===== config.mk =====
export PLATFORM = asap7
export DESIGN_NAME = wb_stream_fifo
export DESIGN_NICKNAME = d
export VERILOG_FILES = /design/src/rtl/wb_stream_fifo.sv
export SDC_FILE = /design/constraint.sdc
export NUM_CORES = 1
export LEC_CHECK = 0
export ABC_CLOCK_PERIOD_IN_PS = 290
export BUFFER_PORTS_ARGS = -buffer_cell BUFx2_ASAP7_75t_R
export CAP_MARGIN = 15
export CORE_MARGIN = 1
export CORE_UTILIZATION = 56
export CORNER = BC
export CTS_CLUSTER_SIZE = 14
export DETAILED_ROUTE_END_ITERATION = 7
export GPL_ROUTABILITY_DRIVEN = 0
export HOLD_SLACK_MARGIN = 6.0
export MAX_ROUTING_LAYER = M5
export PLACE_DENSITY = 0.88
export SETUP_SLACK_MARGIN = 15.0
export SYNTH_ARGS = -nofsm -noshare
export SYNTH_HDL_FRONTEND = slang
export SYNTH_SLANG_ARGS = --single-unit

===== constraint.sdc =====
# times in ps, capacitances in fF
create_clock -name clk_i -period 290 [get_ports clk_i]
set_input_delay 29 -clock clk_i [delete_from_list [all_inputs] [get_ports clk_i]]
set_output_delay 29 -clock clk_i [all_outputs]
set_load 2 [all_outputs]

===== src/rtl/wb_stream_fifo.sv =====
// Wishbone pipelined write-stream FIFO: buffers upstream writes and replays them
// downstream, limiting how many downstream writes may await acknowledge at once.
module wb_stream_fifo #(
  parameter int DATA_WIDTH        = 8,
  parameter int ADDR_WIDTH        = 4,
  parameter int MAX_OUTSTANDING   = 4,
  parameter int ALMOST_FULL_LEVEL = (2**ADDR_WIDTH) - 2
) (
  input  logic                  clk_i,
  input  logic                  rst_i,
  input  logic                  s_cyc_i,
  input  logic                  s_stb_i,
  input  logic [DATA_WIDTH-1:0] s_dat_i,
  output logic                  s_stall_o,
  output logic                  s_ack_o,
  output logic                  m_cyc_o,
  output logic                  m_stb_o,
  output logic [DATA_WIDTH-1:0] m_dat_o,
  input  logic                  m_stall_i,
  input  logic                  m_ack_i,
  input  logic                  m_err_i,
  output logic [ADDR_WIDTH:0]   count_o,
  output logic                  full_o,
  output logic                  empty_o,
  output logic                  almost_full_o,
  output logic                  err_o
);
  localparam int                  DEPTH     = 2**ADDR_WIDTH;
  localparam logic [ADDR_WIDTH:0] DEPTH_C   = (ADDR_WIDTH+1)'(DEPTH);
  localparam logic [ADDR_WIDTH:0] AF_C      = (ADDR_WIDTH+1)'(ALMOST_FULL_LEVEL);
  localparam logic [ADDR_WIDTH:0] CNT_ONE   = (ADDR_WIDTH+1)'(1);
  localparam logic [ADDR_WIDTH-1:0] PTR_ONE = ADDR_WIDTH'(1);
  localparam logic [3:0]          MAX_OUT_C = 4'(MAX_OUTSTANDING);

  logic [DATA_WIDTH-1:0] mem_q [DEPTH];
  logic [ADDR_WIDTH-1:0] wr_ptr_q, wr_ptr_d;
  logic [ADDR_WIDTH-1:0] rd_ptr_q, rd_ptr_d;
  logic [ADDR_WIDTH:0]   count_q, count_d;
  logic [3:0]            outst_q, outst_d;
  logic                  ack_q;
  logic                  err_q, err_d;
  logic                  request, push, pop, complete;

  always_comb begin
    request       = s_cyc_i & s_stb_i;
    full_o        = (count_q == DEPTH_C);
    empty_o       = (count_q == '0);
    almost_full_o = (count_q >= AF_C);
    // A full FIFO refuses the push even if a pop frees a slot this same cycle.
    push          = request & ~full_o;
    s_stall_o     = request & full_o;
    m_stb_o       = ~empty_o & (outst_q < MAX_OUT_C);
    m_dat_o       = mem_q[rd_ptr_q];
    pop           = m_stb_o & ~m_stall_i;
    // Completions with nothing outstanding are strays and must not underflow.
    complete      = (m_ack_i | m_err_i) & (outst_q != '0);
    m_cyc_o       = m_stb_o | (outst_q != '0);

    wr_ptr_d = push ? wr_ptr_q + PTR_ONE : wr_ptr_q;
    rd_ptr_d = pop  ? rd_ptr_q + PTR_ONE : rd_ptr_q;

    count_d = count_q;
    case ({push, pop})
      2'b10:   count_d = count_q + CNT_ONE;
      2'b01:   count_d = count_q - CNT_ONE;
      default: count_d = count_q;
    endcase

    outst_d = outst_q;
    case ({pop, complete})
      2'b10:   outst_d = outst_q + 4'd1;
      2'b01:   outst_d = outst_q - 4'd1;
      default: outst_d = outst_q;
    endcase

    err_d = err_q | (m_err_i & (outst_q != '0));
  end

  // Storage is not reset; only the pointers define what is valid.
  always_ff @(posedge clk_i) begin
    if (push) begin
      mem_q[wr_ptr_q] <= s_dat_i;
    end
  end

  always_ff @(posedge clk_i) begin
    if (rst_i) begin
      wr_ptr_q <= '0;
      rd_ptr_q <= '0;
      count_q  <= '0;
      outst_q  <= '0;
      ack_q    <= 1'b0;
      err_q    <= 1'b0;
    end else begin
      wr_ptr_q <= wr_ptr_d;
      rd_ptr_q <= rd_ptr_d;
      count_q  <= count_d;
      outst_q  <= outst_d;
      ack_q    <= push;
      err_q    <= err_d;
    end
  end

  assign count_o = count_q;
  assign s_ack_o = ack_q;
  assign err_o   = err_q;

endmodule


==> results of run 1 <==
[per-stage QoR]
step                instances  area (µm²)
floorplan                 844       105.3
global placement          928       107.1
detailed placement        928       107.1
CTS                       975       114.7
global route              979       115.7
finish                    979       115.7
[registers in the layout, indices dropped and copies added (netlist names), named ones only]
register,flops
mem_q,128
count_o,5
outst_q,4
rd_ptr_q,4
wr_ptr_q,4
err_o,1
s_ack_o,1
[where the power goes]
group / internal (W) / switching, W / total (W)
sequential: 0.000986 / 0.000100 / 0.00109
combinational: 0.000617 / 0.000556 / 0.00117
clock: 0.000433 / 0.000358 / 0.000791
[cells in the final DEF (no fill, tap or decap), types with 3 or more instances in the layout]
master and count:
AND2x2 7, AND3x1 18, AND4x1 22, AO21x1 122
BUFx10 16, BUFx12f 4, BUFx2 49, BUFx3 15
BUFx6f 4, DFFHQNx1 150, FAx1 4, INVx1 80
INVx2 3, INVx3 3, INVx5 4, NAND2x1 102
NOR2x1 95, OA211x2 60, OA21x2 43, OAI21x1 8
OR2x2 9, OR3x1 22, OR4x1 5, XNOR2x2 5
[cell families (layout without fill, tap and decap cells)]
family / after synthesis / in the layout
buffers and inverters: 154 / 189
and+or+nand+nor: 289 / 289
xor gates and xnor gates: 9 / 9
AOI/OAI and AO/OA: 237 / 237
adders and majority gates: 4 / 4
DFF: 151 / 151
[worst min-delay path: stages]
cell	delay [ps]
BUFx2	10
BUFx2	24
AO21x1	21
[worst max path at each step]
stage                            startpoint                 endpoint  slack, ps  depth (start not counted)
floorplan           count_o[3]$_SDFFE_PP0P_  count_o[3]$_SDFFE_PP0P_          7                         12
global placement    count_o[2]$_SDFFE_PP0P_  count_o[3]$_SDFFE_PP0P_         21                         12
detailed placement  count_o[3]$_SDFFE_PP0P_  count_o[3]$_SDFFE_PP0P_         16                         12
CTS                                register               m_dat_o[5]         10                          8
global route                       register               m_dat_o[5]          1                          8
finish                             register               m_dat_o[5]          6                          8
[area by class of cell]
class,instances,area (µm²)
clock buffer,20,4.112
clock inverter,12,2.129
fill,902,68.74
inverter,85,3.835
multi-input combinational,539,52.09
sequential,151,44.05
tap,100,2.916
timing repair buffer,72,6.561
[layer usage]
| metal | share of wire | up-vias |
|---|---|---|
| M7 | 0 | - |
| M4 | 0.11 | 36 |
| M6 | 0 | 0 |
| M5 | 0.016 | 0 |
| M2 | 0.37 | 3810 |
| M3 | 0.50 | 451 |
| M1 | - | 2829 |
[timing repair]
action,CTS,global route
resized for setup,8,7
cloned,0,1
setup endpoints to repair,8,9
endpoints found under the hold margin,122,0
setup buffers,2,3
hold buffers,13,0
pin swaps,0,4
==> results.cfg, run 1 <==
[critical_path]
cpPeakStageDelay_ps = 41
cp_data_arrival_time_ps = 255
criticalPathCategory = reg2out
crit_fanout = 22
end_kind = output pin
crit-reg2reg-capture = count_o[3]$_SDFFE_PP0P_
cp_cell_sequence = BUFx6f > BUFx12f > NAND2x1 > OA211x2 > OR3x1 > AND3x1 > AO21x1 > BUFx2
cp.required_ps = 261
worst-r2r-cell-count = 12
crit_family = buffers and inverters
worst_setup_path_start_kind = register
cpMaxStageDelayCell = DFFHQNx2
crit_buf_inv = 3
rr_startpoint = count_o[0]$_SDFFE_PP0P_
r2r_setup_slack_ps = 16

[sta]
whs_ps = 10.70
timing.fmax_ghz = 3.521
setup_tns_ps = 0
max_slew_margin = 0.6159
slew_viol_final = 0
fin_crit_sh = 0.9795
clock_skew_ps = 4.034
tightestPinTransition_ps = 122.9
post-route-min-period_ps = 284.0
hold_violations = 0
rsz0062_at_grt = yes
layout_setup_ws_ps = 5.956
setup_viol_count_final = 0

[synthesis]
synthTopCellsByCount = DFFHQNx1, AO21x1, NAND2x1, NOR2x1, INVx1
yosysTopAreaCell = DFFHQNx1
synth.lib_cells_used.distinct = 32
yosysWarnings = 1
synthFlopType = DFFHQNx1
ys_async_sr_fraction = 0
synth_comb_area_leader = simple AND/OR/NAND/NOR gates
syn_inst = 844
synth_seq_cells = 151
synthesis.area_um2 = 105.2
synth_simple_gate_area_frac = 0.2480
synth_area_leaders = DFFHQNx1, AO21x1, NAND2x1
synth_xor_area_frac = 0.01400
yosysTopAreaCellShare = 0.4186
synthAdderAreaFrac = 0.007763
syn_nets = 863
syn_avg_cell_area_um2 = 0.1246
synth-compound-area-share = 0.2233
yosysMostFrequentCell = DFFHQNx1
seq_area_frac_synth = 0.4186

[power]
ir_drop_v = 0.007054
power.leakage_nw = 76.71
p_per_area_mw_per_mm2 = 26370
total_power_w = 0.003051

[global_routing]
grt_overflow = 0
top_usage_layer = M2
gr-usage-m4 = 0.02469
grt_max_degree = 39
grt_use_total = 0.1269
m2_usage = 0.2248
grt_pass1_vias = 6460
grtUsagem3 = 0.2008
grt_pass1_wl_um = 3087

[die]
initial_core_util = 0.5703
die_x_um = 15.70
top_level_ports = 36
core_area_um2 = 184.4
die-area_um2 = 246.6
rows = 50
die_y_um = 15.70

[cts]
clock_path_buffers = 2
root_buffer = BUFx4
htreeDepth = 4
clock_latency_ps = 63
cts_sinks = 151
cts.reportedPaths.clkPinSlew_ps = 13
numCtsBuffers = 17
cts_tree = built

[routing]
finalWirelength_um = 1956
wl_per_cell_um = 1.998
vias = 7126
wl_m4_um = 220
drc_errors = 0
drtPass1Iterations = 4
viasPerCell = 7.279
wl_m3_um = 979
drtIter0Drc = 200
drtAntennaViolNets = 0
wl_m2_um = 724

[placement]
dp_hpwl_um = 1265
io_buffers = 35
pre_cts_ws_ps = 15.75

[final_layout]
drive_gt1_frac = 0.2776
nets = 885
area_delta_synth_final_pct = 9.994
post-route-util = 0.6273
diodes = 0

[min_path]
hold-path-cell-count = 3
hp-class = in2reg
min_to = mem_q[3][3]$_DFFE_PP_
min-delay-start = s_dat_i[3]

[run_status]
status = complete, no violations

[flow_run]
maxCapViolations = 0
(Power assumes the default switching activity.)
==> inputs of run 2 (changes only) <==
- ABC_AREA: not set -> 1
- MAX_ROUTING_LAYER: M5 -> not set
==> results.cfg, run 2 <==
[cts]
root_buffer = BUFx4
clock_path_buffers = 2
numCtsBuffers = 17
htreeDepth = 4
clock_latency_ps = 63
cts_tree = built
cts_sinks = 151
cts.reportedPaths.clkPinSlew_ps = 13

[synthesis]
synthFlopType = DFFHQNx1
syn_nets = 803
yosysMostFrequentCell = AO21x1
yosysTopAreaCellShare = 0.4235
seq_area_frac_synth = 0.4235
yosysTopAreaCell = DFFHQNx1
ys_async_sr_fraction = 0
synth_seq_cells = 151
synth_area_leaders = DFFHQNx1, AO21x1, NAND2x1
synthTopCellsByCount = AO21x1, NAND2x1, DFFHQNx1, OA21x2, BUFx2
syn_avg_cell_area_um2 = 0.1326
syn_inst = 784
synthesis.area_um2 = 104.0
yosysWarnings = 1
synth.lib_cells_used.distinct = 29

[sta]
clock_skew_ps = 3.992
slew_viol_final = 0
fin_crit_sh = 0.9645
setup_tns_ps = 0
timing.fmax_ghz = 3.575
hold_violations = 0
max_slew_margin = 0.6151
rsz0062_at_grt = yes
post-route-min-period_ps = 279.7
tightestPinTransition_ps = 123.2
setup_viol_count_final = 0

[critical_path]
end_kind = output pin
crit_family = compound AO/OA/AOI/OAI gates
path_common_cell = AO21x1
cpPeakStageDelay_ps = 50
crit-reg2reg-capture = count_o[3]$_SDFFE_PP0P_
criticalPathCategory = reg2out
crit_buf_inv = 2
cp_data_arrival_time_ps = 251
worst-r2r-cell-count = 14
worst_setup_path_start_kind = register
crit_fanout = 40
r2r_setup_slack_ps = 23
cpMaxStageDelayCell = DFFHQNx2
cp_cell_sequence = BUFx10 > AO21x1 > AO21x1 > AO21x1 > AO21x1 > NAND2x1 > BUFx2
rr_startpoint = count_o[3]$_SDFFE_PP0P_
cp.required_ps = 261

[global_routing]
grt_pass1_vias = 6295
grt_max_degree = 41
grt_pass1_wl_um = 3034
grt_overflow = 0
grt_use_total = 0.09633

[final_layout]
drive_gt1_frac = 0.3261
largest_reg_flops = 128
most-common-layout-cells = AO21x1, NAND2x1, DFFHQNx1
final_area_um2 = 114.6
largest-register = mem_q
diodes = 0
final_common_cell = AO21x1
area_delta_synth_final_pct = 10.21
nets = 837

[routing]
drc_errors = 0
viasPerCell = 7.449
finalWirelength_um = 1926
drtPass1Iterations = 4
drtAntennaViolNets = 0
wl_per_cell_um = 2.069
drtIter0Drc = 201
vias = 6935

[power]
p_per_area_mw_per_mm2 = 25350
ir_drop_v = 0.006213
power.leakage_nw = 80.11

[die]
die-area_um2 = 244.1
top_level_ports = 36
die_x_um = 15.63
core_area_um2 = 183.0
rows = 50
die_y_um = 15.63
initial_core_util = 0.5682

[min_path]
min_to = mem_q[2][1]$_DFFE_PP_
hp-class = in2reg
min-delay-start = s_dat_i[1]
hold-path-cell-count = 3

[placement]
place_area_um2 = 105.5
io_buffers = 35
dp_hpwl_um = 1175

[flow_run]
maxCapViolations = 0

[run_status]
status = complete, no violations
## run 2: power by group
group	internal [W]	switching, W	total, W
clock network	0.000652	0.000323	0.000975
registers	0.000939	0.0000757	0.00102
logic	0.000426	0.000488	0.000914
## run 2: layout make-up
class | instances | area (µm²)
multi-input combinational | 552 | 53.57
clock inverter | 3 | 0.2916
inverter | 31 | 1.487
fill | 845 | 68.39
sequential | 151 | 44.06
tap | 100 | 2.916
clock buffer | 29 | 6.590
timing repair buffer | 65 | 5.672
## run 2: how the worst max path moves through the flow
stage                                          to  slack (ps)  cells after the start
final                                  m_dat_o[5]          10                      7
after global routing                   m_dat_o[5]           4                      8
after CTS                              m_dat_o[5]          15                      7
after detailed placement  count_o[3]$_SDFFE_PP0P_          19                     14
after global placement    count_o[3]$_SDFFE_PP0P_          23                     14
after floorplan           count_o[3]$_SDFFE_PP0P_           6                     13
## run 2: repair_timing
item,4_1_cts,5_1_grt
pin swaps,0,0
setup endpoints to repair,8,9
setup buffers,0,3
resized for setup,15,11
hold buffers,12,1
endpoints found under the hold margin,135,1
gates cloned,0,3
## run 2: per-layer routing
metal	part of all wire	wire length (µm)	track usage	vias to the layer above
M3	0.50	968	0.1936	401
M6	0	0	0	0
M5	0.015	29	0.02126	0
M4	0.097	186	0.03043	33
M7	0	0	0	-
M2	0.38	741	0.2238	3808
M1	-	-	-	2693
## run 2: metrics by stage
stage / worst slack [ps] / utilization / std cells / hold WS [ps] / total power [W]
6_report: 10.29 / 0.6262 / 931 / 12.14 / 0.002904
5_1_grt: 3.545 / 0.6262 / 931 / 9.987 / 0.002973
4_1_cts: 15.14 / 0.6213 / 924 / 7.205 / 0.002870
3_5_place_dp: 18.57 / 0.5767 / 880 / 43.70 / 0.001901
3_3_place_gp: 23.19 / 0.5767 / 880 / 43.46 / 0.001892
2_1_floorplan: 5.654 / - / 784 / 34.57 / 0.001771
## run 2: kinds of logic after synthesis
logic type	after synthesis	share of synthesized area
buffers and inverters	81	0.06184
AOI/OAI and AO/OA	326	0.3030
and+or+nand+nor	219	0.1991
adders and majority gates	4	0.007853
DFF	151	0.4235
xor gates and xnor gates	3	0.004628
## run 2: worst min-delay path, delay by kind of cell
kind | cells | cell delay, ps
buf+inv | 2 | 36
compound gates | 1 | 22
==> inputs of run 3 (changes only) <==
- PLACE_DENSITY: 0.88 -> 0.79
==> results.cfg, run 3 (synthesis results as in run 2) <==
[run_status]
status = complete, no violations

[sta]
rsz0062_at_grt = yes
setup_viol_count_final = 0
tightestPinTransition_ps = 125.7
fin_crit_sh = 0.9803
timing.fmax_ghz = 3.518
setup_tns_ps = 0
hold_violations = 0
max_slew_margin = 0.6071
post-route-min-period_ps = 284.3
clock_skew_ps = 3.982
whs_ps = 8.262
slew_viol_final = 0

[routing]
drtIter0Drc = 96
drtPass1Iterations = 4
finalWirelength_um = 1940
viasPerCell = 7.418
wl_per_cell_um = 2.095
vias = 6869
drtAntennaViolNets = 0
drc_errors = 0

[final_layout]
largest_reg_flops = 128
post-route-util = 0.6167
final_common_cell = AO21x1
fillers = 875
largest-register = mem_q
drive_gt1_frac = 0.3220
area_delta_synth_final_pct = 8.540
nets = 832
most-common-layout-cells = AO21x1, NAND2x1, DFFHQNx1
diodes = 0

[power]
total_power_w = 0.002719
power.leakage_nw = 78.10
ir_drop_v = 0.006560
p_per_area_mw_per_mm2 = 24090

[placement]
io_buffers = 35
dp_hpwl_um = 1197

[global_routing]
grt_max_degree = 63
grt_pass1_wl_um = 3082
grt_use_total = 0.09787
grt_pass1_vias = 6357
grt_overflow = 0

[min_path]
hp-class = in2reg

[die]
initial_core_util = 0.5682
top_level_ports = 36
die_y_um = 15.63
core_area_um2 = 183.0
die_x_um = 15.63
rows = 50
die-area_um2 = 244.1

[critical_path]
cp.required_ps = 261
end_kind = output pin
crit_fanout = 62
cp_data_arrival_time_ps = 255
worst_setup_path_start_kind = register
criticalPathCategory = reg2out

[cts]
cts_sinks = 151
cts_tree = built
root_buffer = BUFx4
clock_latency_ps = 63
numCtsBuffers = 17
htreeDepth = 4
clock_path_buffers = 2
cts.reportedPaths.clkPinSlew_ps = 12

[flow_run]
maxCapViolations = 0
## run 3: cell count changes in the layout (fill, tap and decap cells not counted), sizes merged
| cell | change |
|---|---|
| BUF | -6 |
| INV | +1 |
## run 3: power by group
| part | leakage (nW) | internal [W] | total (W) | switching, W |
|---|---|---|---|---|
| combinational | 52.9 | 0.000424 | 0.000911 | 0.000487 |
| clock | 5.02 | 0.000493 | 0.000795 | 0.000301 |
| sequential | 20.1 | 0.000940 | 0.00101 | 0.0000729 |
| total | 78.1 | 0.00186 | 0.00272 | 0.000862 |
## run 3: area by class of cell
cell class	instances	area, µm²	area share
well taps	100	2.916	0.02584
repair buffers	60	5.351	0.04742
inverters	31	1.473	0.01305
clock buffers	28	5.190	0.04599
clock inverters	4	0.2916	0.002584
flip-flops and latches	151	44.06	0.3904
multi-input cells	552	53.57	0.4747
## run 3: timing repair
item,CTS,global route
hold buffers,12,0
cloned,2,1
hold endpoints to repair,132,0
resized for setup,12,8
setup buffers,0,3
endpoints found under the setup margin,8,9
## run 3: path summary, 6_finish.rpt
check	from	endpoint	slack (ps)	depth (start not counted)
hold / removal	m_err_i	err_o$_SDFF_PP0_	8	5
setup reg to reg	count_o[2]$_SDFFE_PP0P_	count_o[3]$_SDFFE_PP0P_	25	14
setup / recovery	register	m_dat_o[5]	6	7
hold reg to reg	mem_q[15][5]$_DFFE_PP_	mem_q[15][5]$_DFFE_PP_	45	2
## run 3: stage by stage
stage | setup slack, ps | std cells | area (µm²)
finish | 5.717 | 926 | 112.8
global route | -4.217 | 926 | 112.8
CTS | 13.35 | 922 | 112.2
detailed placement | 15.62 | 876 | 105.3
global placement | 23.81 | 876 | 105.3
floorplan | 5.654 | 784 | 104.1
## run 3: worst max-delay path, stage by stage (launching register included)
cell      delay, ps
DFFHQNx1         43
BUFx12           30
AO21x1           25
AO21x1           16
AO21x1           15
AO21x1           19
NAND2x1          10
BUFx2            16
## run 3: routing by layer
metal / track usage / wire length (µm)
M7: 0 / 0
M6: 0 / 0
M5: 0.02226 / 34
M4: 0.02463 / 156
M3: 0.2099 / 1014
M2: 0.2168 / 734
